$ cat src/rtl/exec_sequencer.sv
// exec_sequencer: multi-cycle instruction sequencer.
//   Fetches a word from imem over req/ack into the IR, hands the opcode to the
//   external combinational control unit, then steps READ/EXEC/WB, turning the
//   control unit's enables into one-cycle strobes. Tracks pc, retired count,
//   and a sticky fault (fetch timeout or reserved instruction type).
// Ports:
//   clk, rst               clock, synchronous active-high reset
//   run                    1 = keep fetching, 0 = stop after current instruction
//   imem_req/addr/ack/data instruction fetch handshake
//   opcode, ir             IR opcode field and full IR to the control unit
//   inst_type, cu_*        control-unit decode results for the current IR
//   rf_rd_a/b, alu_go, rf_wr  one-cycle strobes in READ / EXEC / WB
//   pc, retire, retire_count, busy, fault  status
module exec_sequencer #(
  parameter int PC_WIDTH   = 8,
  parameter int INST_WIDTH = 24,
  parameter int TIMEOUT    = 16,
  parameter int CNT_WIDTH  = 16
) (
  input  logic                  clk,
  input  logic                  rst,
  input  logic                  run,
  output logic                  imem_req,
  output logic [PC_WIDTH-1:0]   imem_addr,
  input  logic                  imem_ack,
  input  logic [INST_WIDTH-1:0] imem_data,
  output logic [5:0]            opcode,
  output logic [INST_WIDTH-1:0] ir,
  input  logic [1:0]            inst_type,
  input  logic                  cu_read_a,
  input  logic                  cu_read_b,
  input  logic                  cu_write,
  input  logic                  cu_alu_en,
  output logic                  rf_rd_a,
  output logic                  rf_rd_b,
  output logic                  alu_go,
  output logic                  rf_wr,
  output logic [PC_WIDTH-1:0]   pc,
  output logic                  retire,
  output logic [CNT_WIDTH-1:0]  retire_count,
  output logic                  busy,
  output logic                  fault
);

  localparam int TW = $clog2(TIMEOUT + 1);

  typedef enum logic [2:0] {
    S_IDLE, S_FETCH, S_DECODE, S_READ, S_EXEC, S_WB, S_FAULT
  } state_t;

  typedef struct packed {
    logic rd_a;
    logic rd_b;
    logic alu;
    logic wr;
  } cu_en_t;

  state_t                state, state_nxt;
  logic [PC_WIDTH-1:0]   pc_q;
  logic [INST_WIDTH-1:0] ir_q;
  logic [CNT_WIDTH-1:0]  cnt_q;
  logic [TW-1:0]         tcnt;
  cu_en_t                en_q;
  logic                  tmo_hit;
  logic                  nop_dec;

  // This is the cycle the counter would reach TIMEOUT; an ack here still wins.
  assign tmo_hit = (tcnt == TW'(TIMEOUT - 1));
  assign nop_dec = (state == S_DECODE) && (inst_type == 2'b00);

  always_comb begin
    state_nxt = state;
    case (state)
      S_IDLE:   if (run) state_nxt = S_FETCH;
      S_FETCH:  if (imem_ack)     state_nxt = S_DECODE;
                else if (tmo_hit) state_nxt = S_FAULT;
      S_DECODE: case (inst_type)
                  2'b00:   state_nxt = run ? S_FETCH : S_IDLE;
                  2'b11:   state_nxt = S_FAULT;
                  default: state_nxt = S_READ;
                endcase
      S_READ:   state_nxt = S_EXEC;
      S_EXEC:   state_nxt = S_WB;
      S_WB:     state_nxt = run ? S_FETCH : S_IDLE;
      S_FAULT:  state_nxt = S_FAULT;
      default:  state_nxt = S_IDLE;
    endcase
  end

  always_ff @(posedge clk) begin
    if (rst) begin
      state <= S_IDLE;
      pc_q  <= '0;
      ir_q  <= '0;
      cnt_q <= '0;
      tcnt  <= '0;
      en_q  <= '0;
    end else begin
      state <= state_nxt;
      if (state == S_FETCH) begin
        if (imem_ack) begin
          ir_q <= imem_data;
          pc_q <= pc_q + PC_WIDTH'(1);
          tcnt <= '0;
        end else begin
          tcnt <= tcnt + TW'(1);
        end
      end else begin
        tcnt <= '0;
      end
      // Capture the control-unit enables once, so later strobes come from
      // registered state rather than the live decode.
      if (state == S_DECODE)
        en_q <= '{rd_a: cu_read_a, rd_b: cu_read_b, alu: cu_alu_en, wr: cu_write};
      if (retire)
        cnt_q <= cnt_q + CNT_WIDTH'(1);
    end
  end

  assign imem_req     = (state == S_FETCH);
  assign imem_addr    = pc_q;
  assign ir           = ir_q;
  assign opcode       = ir_q[INST_WIDTH-1 -: 6];
  assign pc           = pc_q;
  assign rf_rd_a      = (state == S_READ) && en_q.rd_a;
  assign rf_rd_b      = (state == S_READ) && en_q.rd_b;
  assign alu_go       = (state == S_EXEC) && en_q.alu;
  assign rf_wr        = (state == S_WB)   && en_q.wr;
  assign retire       = (state == S_WB) || nop_dec;
  assign retire_count = cnt_q;
  assign busy         = (state != S_IDLE);
  assign fault        = (state == S_FAULT);

endmodule

$ cat config.mk
export PLATFORM = ihp-sg13g2
export DESIGN_NAME = exec_sequencer
export DESIGN_NICKNAME = d
export VERILOG_FILES = /design/src/rtl/exec_sequencer.sv
export SDC_FILE = /design/constraint.sdc
export NUM_CORES = 1
export LEC_CHECK = 0
export BUFFER_PORTS_ARGS = -buffer_cell sg13g2_buf_2
export CAP_MARGIN = 5
export CELL_PAD_IN_SITES_DETAIL_PLACEMENT = 0
export CELL_PAD_IN_SITES_GLOBAL_PLACEMENT = 2
export CORE_ASPECT_RATIO = 1.25
export CORE_MARGIN = 17
export CORE_UTILIZATION = 31
export CTS_BUF_LIST = sg13g2_buf_4
export CTS_CLUSTER_DIAMETER = 80
export DETAILED_ROUTE_END_ITERATION = 12
export GPL_TIMING_DRIVEN = 1
export PLACE_DENSITY = 0.85
export SLEW_MARGIN = 20
export SYNTH_ARGS = -nofsm -noshare
export SYNTH_HDL_FRONTEND = slang
export SYNTH_SLANG_ARGS = --single-unit
$ cat constraint.sdc
create_clock -name clk -period 0.9 [get_ports clk]
set_input_delay 0.045 -clock clk [delete_from_list [all_inputs] [get_ports clk]]
set_output_delay 0.045 -clock clk [all_outputs]
set_load 0.01 [all_outputs]
# Word level (Yosys, flattened, before mapping)
# Index checks and enable logic that the tools add are counted.
# Widths: inputs -> output; s select.
# classes
addsub	3
n_eq_ne	10
mux	6
n_bitwise	1
reduce_logical	12
# ops
operator	n
$pmux 3 s7	1
$add 16x1->16 const B	1
$eq 3x3->1 const B	3
$mux 3	3
$add 8x1->8 const B	1
$eq 3x2->1 const B	2
$pmux 3 s2	1
$add 5x1->5 const B	1
$eq 5x4->1 const B	1
$logic_and 1x1->1	5
$reduce_and 2->1	2
$eq 3x1->1 const B	1
$logic_not 3->1	1
$ne 3x1->1 const B	1
$reduce_bool 3->1	1
$reduce_or 3->1	1
$eq 2x2->1 const B	1
$logic_not 2->1	1
$ne 2x2->1 const B	1
$logic_or 1x1->1	1
$mux 1	1
$not 1->1	1
# word_totals
reg_bits	60
inputBits	34
output_inout_bits	70
word_cells	41

# Logic depth before layout (Yosys ltp)
# Gate-level depths: netlist (run 1).
# depth
word_depth	4
depth_mapped	7
ltp_nobuf	4

# Worst setup path before layout (run 1)
# OpenSTA, ideal clock, no wires.
# synth_timing
path_kind	register to register
from	register cnt_q[1] (netlist: retire_count[1])
to	register cnt_q[15] (netlist: retire_count[15])
setup_time_ns	0.122
t_arrival_ns	0.881
path_slack_ns	-0.103
path_stages_with_launch	6
period_less_slack_ns	1.003
path_cell_list	dfrbpq_1 and4_1 buf_2 nand3_1 nor4_2 mux2_1
# synth_via
elab_chain_cells	1
# synth_lines
item	line_no	rtl
from (decl)	61	logic [CNT_WIDTH-1:0] cnt_q;
from (signal assigned)	116	cnt_q <= cnt_q + CNT_WIDTH'(1);
$add 16x1->16	116	
# Every way passes these cells.
# A chain may end at the register's enable or synchronous reset.

# Worst setup path in the final report (run 1)
# layout_timing
from	register state[2]
to	output imem_req
# layout_via
elab_chain_cells	1
# layout_lines
item	line_no	rtl
from (decl)	58	state_t state, state_nxt;
from (signal assigned)	99	state <= state_nxt;
$eq 3x1->1	120	assign imem_req = (state == S_FETCH);
to (decl)	23	output logic imem_req,
# Every way passes these cells.

==> flow_metrics.env, run 1 <==
export IMPL_place_hpwl_mm=9.95
export IMPL_ys_flop_type="dfrbpq_1"
export IMPL_r2r_start="retire_count[3]"
export IMPL_worst_path_largest_cell_delay_ns=0.21
export IMPL_ff2ff_path_depth=6
export IMPL_drt_first_iter_violations=150
export IMPL_setup_slack_ns=-0.144
export IMPL_setup_violations=63
export IMPL_crit_type="reg -> out"
export IMPL_place_gp_congestion=0.552
export IMPL_critical_path_required_ns=0.85
export IMPL_start_util=0.317
export IMPL_finClkSkew_ns=0.00910
export IMPL_endpoint_kind="output pin"
export IMPL_postLayoutCellArea_um2=9090
export IMPL_final_core_utilization=0.491
export IMPL_diodes=0
export IMPL_dr_total_vias=3098
export IMPL_p_per_area_nw_per_um2=694
export IMPL_crit_family="buffers and inverters"
export IMPL_floorplan_die_area_um2=29500
export IMPL_regArea_um2=2950
export IMPL_cts_tree="built"
export IMPL_synth_seq_cells=60
export IMPL_p_leak_uw=0.649
export IMPL_multi_input_area_um2=2600
export IMPL_clkSinkCount=60
export IMPL_place_inst=549
export IMPL_cts_buffers=17
export IMPL_cp_common_cell="buf_1"
export IMPL_core_area_um2=18500
export IMPL_hold_depth=5
export IMPL_final_cells=636
export IMPL_routedWlPerCell_um=20.9
export IMPL_tightestPinTransition_ns=0.164
export IMPL_nets=657
export IMPL_fp_dieW_um=157
export IMPL_grt_max_degree=17
export IMPL_critPathArrivalTime_ns=1.00
export IMPL_num_fill_cells=1100
export IMPL_rows=40
export IMPL_clkTransAtPathRegs_ns=0.05
export IMPL_dpl_cell_area_um2=7690
export IMPL_maxClockFrequency_ghz=0.958
export IMPL_routed_wl_mm=13.3
export IMPL_dr_pass1_iters=4
export IMPL_antenna_found_initial=0
export IMPL_ys_types=37
export IMPL_peakVddDrop_uv=13300
export IMPL_grt_total_usage=0.0633
export IMPL_syn_avg_cell_area_um2=17.3
export IMPL_taps=0
export IMPL_hold_start="imem_ack"
export IMPL_syn_cell_area_um2=5860
export IMPL_final_min_clock_period_ns=1.04
export IMPL_reg2reg_slack_ns=-0.14
export IMPL_port_buffers=103
export IMPL_die_h_um=188
export IMPL_outcome="finished with violations"
export IMPL_overflow=0
export IMPL_grt_pass1_vias=3275
export IMPL_maxSlewViolCount=0
export IMPL_boundaryPins=104
export IMPL_htree_levels=4
export IMPL_fin_crit_sh=1.16
export IMPL_grt_pass1_wl_mm=21.2
export IMPL_rsz0062_at_grt="true"
export IMPL_seq_area_frac_synth=0.502
export IMPL_ys_warn_count=1
export IMPL_hold_viol_final=0
export IMPL_drive_above_1_share=0.392
export IMPL_cp_start_kind="register"
export IMPL_clock_latency_ns=0.29
export IMPL_root_buffer="buf_4"
export IMPL_holdWs_ns=0.0718
export IMPL_crit_chain="buf_1 > nand2b_2 > buf_4 > nor2_2 > buf_1 > buf_2"
export IMPL_hold_class="in -> reg"
export IMPL_r2r_end="retire_count[8]"
export IMPL_cts_buffer_depth=2
export IMPL_worstHoldEndpoint="imem_addr[5]"
export IMPL_area_growth_pct=55.1
export IMPL_antenna_left=0
export IMPL_violations="max-fanout violations, negative setup slack"
export IMPL_slowest_stage="dfrbpq_2"
export IMPL_worst_path_buf_inv=4
export IMPL_drc=0
export IMPL_viasPerCell=4.87
export IMPL_relSlewSlack=0.935
export IMPL_max_cap_violations=0
export IMPL_drv_fanout=1
export IMPL_critPathMaxFanout=4
export IMPL_postSynthCellCount=338
-- kinds of logic after synthesis --
logic type / count (synthesis) / share of synthesized area
other cells: 1 / 0.00124
simple gates: 161 / 0.270
xor+xnor: 11 / 0.0273
flops: 60 / 0.502
buf+inv: 41 / 0.0728
mux: 5 / 0.0155
compound gates: 59 / 0.111
-- cells in the mapped netlist, types with 2 or more instances --
| cell type | count | share of area |
|---|---|---|
| dfrbpq_1 | 60 | 0.50 |
| nand2_1 | 43 | 0.053 |
| a21oi_1 | 22 | 0.034 |
| buf_1 | 22 | 0.027 |
| nand2_2 | 21 | 0.039 |
| a21oi_2 | 20 | 0.050 |
| nor2_1 | 17 | 0.021 |
| nand3_1 | 16 | 0.025 |
| o21ai_1 | 14 | 0.022 |
| or3_1 | 11 | 0.024 |
| inv_1 | 7 | 0.0065 |
| nand4_1 | 7 | 0.013 |
| nor2b_1 | 7 | 0.011 |
| xnor2_1 | 7 | 0.017 |
| and2_1 | 6 | 0.0093 |
| buf_8 | 5 | 0.020 |
| mux2_1 | 5 | 0.015 |
| nor4_1 | 5 | 0.0093 |
| nor4_2 | 5 | 0.019 |
| buf_2 | 4 | 0.0062 |
| nor3_1 | 4 | 0.0062 |
| xor2_1 | 4 | 0.0099 |
| and3_1 | 3 | 0.0065 |
| and4_1 | 3 | 0.0074 |
| nand2b_1 | 3 | 0.0046 |
| nor2b_2 | 3 | 0.0065 |
| a21o_1 | 2 | 0.0043 |
| buf_4 | 2 | 0.0050 |
| nand2b_2 | 2 | 0.0050 |
-- layer usage --
layer / GRT usage / vias up / share of wire / wire (um)
Metal1: - / 1709 / - / -
Metal2: 0.159 / 1356 / 0.56 / 7410
Metal3: 0.0990 / 33 / 0.43 / 5750
Metal4: 0.000148 / 0 / 0.0091 / 121
Metal5: 0 / - / 0 / 0
-- cells in the final DEF (no fill, tap or decap), types with 14 or more instances in the layout --
cell,count
buf_2,120
buf_1,64
tiehi,60
dfrbpq_1,52
nand2_1,37
dlygate4sd3_1,28
nand2_2,27
a21oi_2,26
buf_4,23
inv_1,20
buf_8,20
a21oi_1,16
nand3_1,16
nor2_1,15
o21ai_1,14
-- report_power, final --
group          internal (uW)  switching (uW)
clock network            736             716
registers               3750            45.4
logic                    578             479
-- area by class of cell --
class / instances / area share
Sequential cell: 60 / 0.325
Timing Repair Buffer: 241 / 0.298
Multi-Input combinational cell: 236 / 0.286
Tie cell: 60 / 0.0479
Clock buffer: 17 / 0.0272
Clock inverter: 15 / 0.00899
Inverter: 7 / 0.00699
-- repair_timing --
item                                    in CTS  in global routing
endpoints found under the hold margin       28                  0
setup buffers                               22                 12
gates resized for setup                     41                 22
pin swaps                                   18                 17
hold buffers                                28                  0
endpoints found under the setup margin      64                 67
-- per-stage QoR --
stage                     setup slack, ns  setup TNS, ns  total power (uW)
after floorplan                   -0.0771          -1.38              4260
after global placement            -0.0917          -2.98              4590
after detailed placement           -0.131          -3.81              4600
after CTS                          -0.158          -4.79              6270
after global routing               -0.244          -9.26              6590
final                              -0.144          -5.13              6300
-- worst register-to-register path, delay by kind of cell (launching register included) --
| family | cells | stage delay [ns] |
|---|---|---|
| and+or+nand+nor | 3 | 0.50 |
| buffers and inverters | 2 | 0.17 |
| AOI/OAI and AO/OA | 1 | 0.07 |
| DFF | 1 | 0.19 |
-- worst max path at each step --
stage,startpoint,end,cells after the start
after floorplan,retire_count[1],retire_count[12],5
after global placement,state[1],ir[1],7
after detailed placement,state[1],retire_count[4],7
after CTS,state[0],retire,7
after global routing,state[0],rf_rd_a,5
final,state[2],imem_req,6
-- flip-flops by register name, indices dropped and copies added (netlist names) --
name / cells
tcnt: 5
state: 3
imem_addr: 8
retire_count: 16
en_q: 4
ir: 24
(Power assumes the default switching activity.)
==> run 2: changes to the inputs <==
--- a/config.mk
+++ b/config.mk
@@ -9,7 +9,7 @@
 export CAP_MARGIN = 5
 export CELL_PAD_IN_SITES_DETAIL_PLACEMENT = 0
 export CELL_PAD_IN_SITES_GLOBAL_PLACEMENT = 2
-export CORE_ASPECT_RATIO = 1.25
+export CORE_ASPECT_RATIO = 1.4
 export CORE_MARGIN = 17
 export CORE_UTILIZATION = 31
 export CTS_BUF_LIST = sg13g2_buf_4
==> run 2 against run 1 <==
  * Global-route usage increased by 0.13 points
  * Cell area grew 5.3%
  * Critical path depth is 1 higher
  * First-iteration DRC count down 33%
  * Critical path type is now reg -> reg
  * Power up 3.6%
  * Worst setup slack worse by 0.056 ns
  * Clock power hardly changed
  * Worst hold slack better by 0.0037 ns
  * Non-clock buffer count increased by 2
  * The flow still finishes with violations (max-fanout violations, negative setup slack)
==> flow_metrics.env, run 2 (synthesized netlist as in run 1, its figures left out) <==
export IMPL_nets=659
export IMPL_largest_reg_flops=24
export IMPL_holdWs_ns=0.0755
export IMPL_floorplan_die_area_um2=29500
export IMPL_viasPerCell=4.80
export IMPL_rows=42
export IMPL_drt_first_iter_violations=100
export IMPL_antenna_left=0
export IMPL_final_common_cell="buf_2"
export IMPL_finClkSkew_ns=0.00773
export IMPL_hold_class="in -> reg"
export IMPL_antenna_found_initial=0
export IMPL_cts_buffer_depth=2
export IMPL_violations="max-fanout violations, negative setup slack"
export IMPL_crit_type="reg -> reg"
export IMPL_clkTransAtPathRegs_ns=0.04
export IMPL_diodes=0
export IMPL_peakVddDrop_uv=9780
export IMPL_p_leak_uw=0.618
export IMPL_routedWlPerCell_um=21.8
export IMPL_rsz0062_at_grt="true"
export IMPL_fp_dieW_um=150
export IMPL_htree_levels=4
export IMPL_dr_total_vias=3055
export IMPL_fin_crit_sh=1.22
export IMPL_place_hpwl_mm=10.4
export IMPL_core_area_um2=18400
export IMPL_critical_path_required_ns=1.07
export IMPL_worst_path_largest_cell_delay_ns=0.21
export IMPL_setup_slack_ns=-0.200
export IMPL_tightestPinTransition_ns=0.221
export IMPL_grt_pass1_vias=3156
export IMPL_grt_max_degree=17
export IMPL_area_growth_pct=63.3
export IMPL_layout_common_cells="buf_2 (119), buf_1 (62), tiehi (60)"
export IMPL_drive_above_1_share=0.437
export IMPL_clkSinkCount=60
export IMPL_p_sw_uw=1290
export IMPL_final_min_clock_period_ns=1.10
export IMPL_cts_buffers=17
export IMPL_drc=0
export IMPL_routed_wl_mm=13.9
export IMPL_critPathMaxFanout=6
export IMPL_maxSlewViolCount=0
export IMPL_die_h_um=197
export IMPL_p_per_area_nw_per_um2=683
export IMPL_p_int_uw=5230
export IMPL_crit_chain="nor2b_2 > a22oi_1 > buf_8 > buf_16 > buf_1 > nor4_2 > mux2_1"
export IMPL_power_frac_seq=0.582
export IMPL_fin_tns_setup_ns=-9.03
export IMPL_overflow=0
export IMPL_hold_viol_final=0
export IMPL_clock_latency_ns=0.28
export IMPL_grt_total_usage=0.0646
export IMPL_endpoint_kind="register"
export IMPL_taps=0
export IMPL_cp_start_kind="register"
export IMPL_dr_pass1_iters=4
export IMPL_port_buffers=103
export IMPL_root_buffer="buf_4"
export IMPL_grt_pass1_wl_mm=21.3
export IMPL_power_frac_comb=0.198
export IMPL_setup_violations=67
export IMPL_place_gp_congestion=0.557
export IMPL_max_cap_violations=0
export IMPL_boundaryPins=104
export IMPL_swShare=0.198
export IMPL_outcome="finished with violations"
export IMPL_drv_fanout=1
export IMPL_critPathArrivalTime_ns=1.27
export IMPL_maxClockFrequency_ghz=0.909
export IMPL_start_util=0.319
export IMPL_slowest_stage="dfrbpq_2"
export IMPL_relSlewSlack=0.912
export IMPL_clock_power_share=0.220
export IMPL_cts_tree="built"
==> run 2: power by group through the flow <==
| stage | logic [uW] | clock network, uW | registers, uW |
|---|---|---|---|
| 5_1_grt | 1380 | 1620 | 3800 |
| 3_5_place_dp | 776 | 0 | 3830 |
| 4_1_cts | 1120 | 1500 | 3790 |
| 2_1_floorplan | 425 | 0 | 3840 |
| 6_report | 1300 | 1430 | 3800 |
| 3_3_place_gp | 767 | 0 | 3830 |
==> run 2: metrics by stage <==
stage / cell area [um^2] / utilization / power [uW] / setup slack [ns] / std cells
after global routing: 9570 / 0.521 / 6810 / -0.290 / 636
after CTS: 9150 / 0.498 / 6410 / -0.218 / 627
after global placement: 7680 / 0.418 / 4600 / -0.0941 / 549
final: 9570 / 0.521 / 6530 / -0.200 / 636
after floorplan: 6320 / - / 4260 / -0.0771 / 397
after detailed placement: 7680 / 0.418 / 4610 / -0.152 / 549
==> run 2: layer usage <==
layer	global-route usage	wire [um]	vias to the layer above
Metal5	0	0	-
Metal4	0.000749	229	0
Metal3	0.0907	5300	42
Metal2	0.175	8330	1292
Metal1	-	-	1721
==> run 2: what timing repair did <==
| item | CTS | global route |
|---|---|---|
| setup endpoints to repair | 68 | 68 |
| resized for setup | 78 | 37 |
| setup buffers | 22 | 11 |
| pin swaps | 36 | 43 |
| endpoints found under the hold margin | 28 | 0 |
| hold buffers | 28 | 0 |
==> run 2: area by class of cell <==
cell class,count,area (um^2)
clock buffer,17,247
timing repair buffer,243,3100
multi-input combinational,236,2700
sequential,60,2950
tie,60,435
inverter,7,63.5
fill,1071,8800
clock inverter,13,70.8
==> run 2: critical path, delay by kind of cell (launching register included) <==
kind | cells | cell delay (ns)
simple gates | 2 | 0.22
compound gates | 1 | 0.11
buf+inv | 3 | 0.27
flops | 1 | 0.21
mux | 1 | 0.18
==> run 2: worst paths after layout <==
path                                          to  slack (ns)  cells after the start     start
worst max register to register  retire_count[12]       -0.20                      7  state[0]
worst max-delay path            retire_count[12]       -0.20                      7  state[0]
worst min register to register             ir[3]        0.30                      2     ir[3]
worst min-delay path                    state[0]        0.08                      5       run
==> run 3: changes to the inputs <==
==> constraint.sdc (replaced) <==
create_clock -name clk -period 0.95 [get_ports clk]
set_input_delay 0.0475 -clock clk [delete_from_list [all_inputs] [get_ports clk]]
set_output_delay 0.0475 -clock clk [all_outputs]
set_load 0.01 [all_outputs]
==> run 3 against run 2 <==
  * The run still ends with max-fanout violations, negative setup slack unresolved
  * Via count is 1.3% higher
  * Maximum frequency fell by 1.7%
  * Combinational power fell by 19%
  * Highest routed layer is now Metal5
  * Critical path depth is 1 higher
  * Count of clock-buffer cells in the layout stayed put
  * Routed wire length fell by 0.20%
  * Sequential share of layout area is 1.9 points higher
  * Critical endpoint is now retire_count[11]
  * Clock skew about the same
==> flow_metrics.env, run 3 (synthesized netlist as in run 1, its figures left out) <==
export IMPL_dr_total_vias=3096
export IMPL_final_cells=619
export IMPL_hold_viol_final=0
export IMPL_peakVddDrop_uv=13900
export IMPL_setup_slack_ns=-0.169
export IMPL_p_leak_uw=0.641
export IMPL_critical_path_depth=8
export IMPL_cp_start_kind="register"
export IMPL_ff2ff_path_depth=8
export IMPL_htree_levels=4
export IMPL_viasPerCell=5.00
export IMPL_grt_total_usage=0.0646
export IMPL_fin_tns_setup_ns=-4.49
export IMPL_boundaryPins=104
export IMPL_cts_tree="built"
export IMPL_overflow=0
export IMPL_hold_depth=3
export IMPL_drive_above_1_share=0.401
export IMPL_grt_max_degree=17
export IMPL_routedWlPerCell_um=22.3
export IMPL_worst_path_largest_cell_delay_ns=0.19
export IMPL_port_buffers=103
export IMPL_diodes=0
export IMPL_worst_path_buf_inv=4
export IMPL_start_util=0.319
export IMPL_clkSinkCount=60
export IMPL_crit_chain="buf_2 > nor2b_2 > a22oi_1 > buf_8 > buf_8 > buf_4 > nor4_2 > mux2_1"
export IMPL_finClkSkew_ns=0.00729
export IMPL_final_min_clock_period_ns=1.12
export IMPL_holdWs_ns=0.0351
export IMPL_area_growth_pct=53.7
export IMPL_crit_type="reg -> reg"
export IMPL_drt_first_iter_violations=157
export IMPL_cts_buffer_depth=2
export IMPL_relSlewSlack=0.907
export IMPL_nets=640
export IMPL_floorplan_die_area_um2=29500
export IMPL_maxSlewViolCount=0
export IMPL_place_gp_congestion=0.565
export IMPL_fp_dieW_um=150
export IMPL_grt_pass1_vias=3216
export IMPL_fin_crit_sh=1.18
export IMPL_crit_family="buffers and inverters"
export IMPL_taps=0
export IMPL_rsz0062_at_grt="true"
export IMPL_dr_pass1_iters=4
export IMPL_die_h_um=197
export IMPL_setup_violations=61
export IMPL_routed_wl_mm=13.8
export IMPL_antenna_left=0
export IMPL_final_common_cell="buf_2"
export IMPL_critical_path_required_ns=1.12
export IMPL_drv_fanout=1
export IMPL_maxClockFrequency_ghz=0.894
export IMPL_tightestPinTransition_ns=0.234
export IMPL_critPathMaxFanout=7
export IMPL_wl_metal2_mm=7.71
export IMPL_p_per_area_nw_per_um2=668
export IMPL_violations="max-fanout violations, negative setup slack"
export IMPL_regArea_um2=2950
export IMPL_place_hpwl_mm=10.2
export IMPL_max_cap_violations=0
export IMPL_core_area_um2=18400
export IMPL_largest_reg_flops=24
export IMPL_layout_common_cells="buf_2 (116), tiehi (60), dfrbpq_1 (53)"
export IMPL_antenna_found_initial=0
export IMPL_place_inst=539
export IMPL_root_buffer="buf_4"
export IMPL_hold_class="in -> reg"
export IMPL_outcome="finished with violations"
export IMPL_cp_common_cell="buf_8"
export IMPL_route_metal3_wl_mm=5.73
export IMPL_critPathArrivalTime_ns=1.29
export IMPL_rows=42
export IMPL_grt_pass1_wl_mm=21.2
export IMPL_endpoint_kind="register"
export IMPL_clock_latency_ns=0.29
export IMPL_metal4_length_um=386
export IMPL_cts_buffers=17
export IMPL_num_fill_cells=1106
export IMPL_multi_input_area_um2=2620
export IMPL_clkTransAtPathRegs_ns=0.04
export IMPL_slowest_stage="dfrbpq_2"
export IMPL_drc=0
export IMPL_total_power_uw=6020
run 3: where the power goes:
part / total (uW) / switching, uW / internal (uW)
clock network: 1380 / 683 / 697
logic: 1050 / 466 / 579
registers: 3590 / 41.5 / 3550
run 3: final cells by class:
cell class | count | share of cell area
Tie cell | 60 | 0.0484
Timing Repair Buffer | 224 | 0.290
Clock inverter | 15 | 0.00907
Multi-Input combinational cell | 236 | 0.291
Clock buffer | 17 | 0.0274
Inverter | 7 | 0.00584
Sequential cell | 60 | 0.328
run 3: what timing repair did:
action / in CTS / in global routing
endpoints found under the setup margin: 51 / 69
setup buffers: 15 / 12
hold buffers: 28 / 1
resized for setup: 42 / 34
endpoints found under the hold margin: 28 / 5
pin swaps: 23 / 35
run 3: routing by layer:
| metal | GRT usage | share of wire | up-vias |
|---|---|---|---|
| Metal1 | - | - | 1680 |
| Metal2 | 0.167 | 0.56 | 1344 |
| Metal3 | 0.0973 | 0.41 | 70 |
| Metal4 | 0.000599 | 0.028 | 2 |
| Metal5 | 0 | 0.00029 | - |
run 3: worst paths after layout:
check,startpoint,endpoint,slack [ns]
worst max-delay path,state[0],retire_count[11],-0.17
worst max register to register,state[0],retire_count[11],-0.17
worst min-delay path,imem_ack,tcnt[1],0.04
worst min register to register,en_q[2],en_q[2],0.30
run 3: metrics by stage:
stage	util	setup slack, ns	cell area [um^2]
after floorplan	-	-0.0271	6320
after global placement	0.410	-0.0492	7530
after detailed placement	0.410	-0.0713	7530
after CTS	0.477	-0.162	8750
after global routing	0.490	-0.211	9000
final	0.490	-0.169	9000
run 3: worst min-delay path, stage by stage:
cell and delay, ns:
buf_2 0.10, nor4_2 0.08, and2_1 0.07
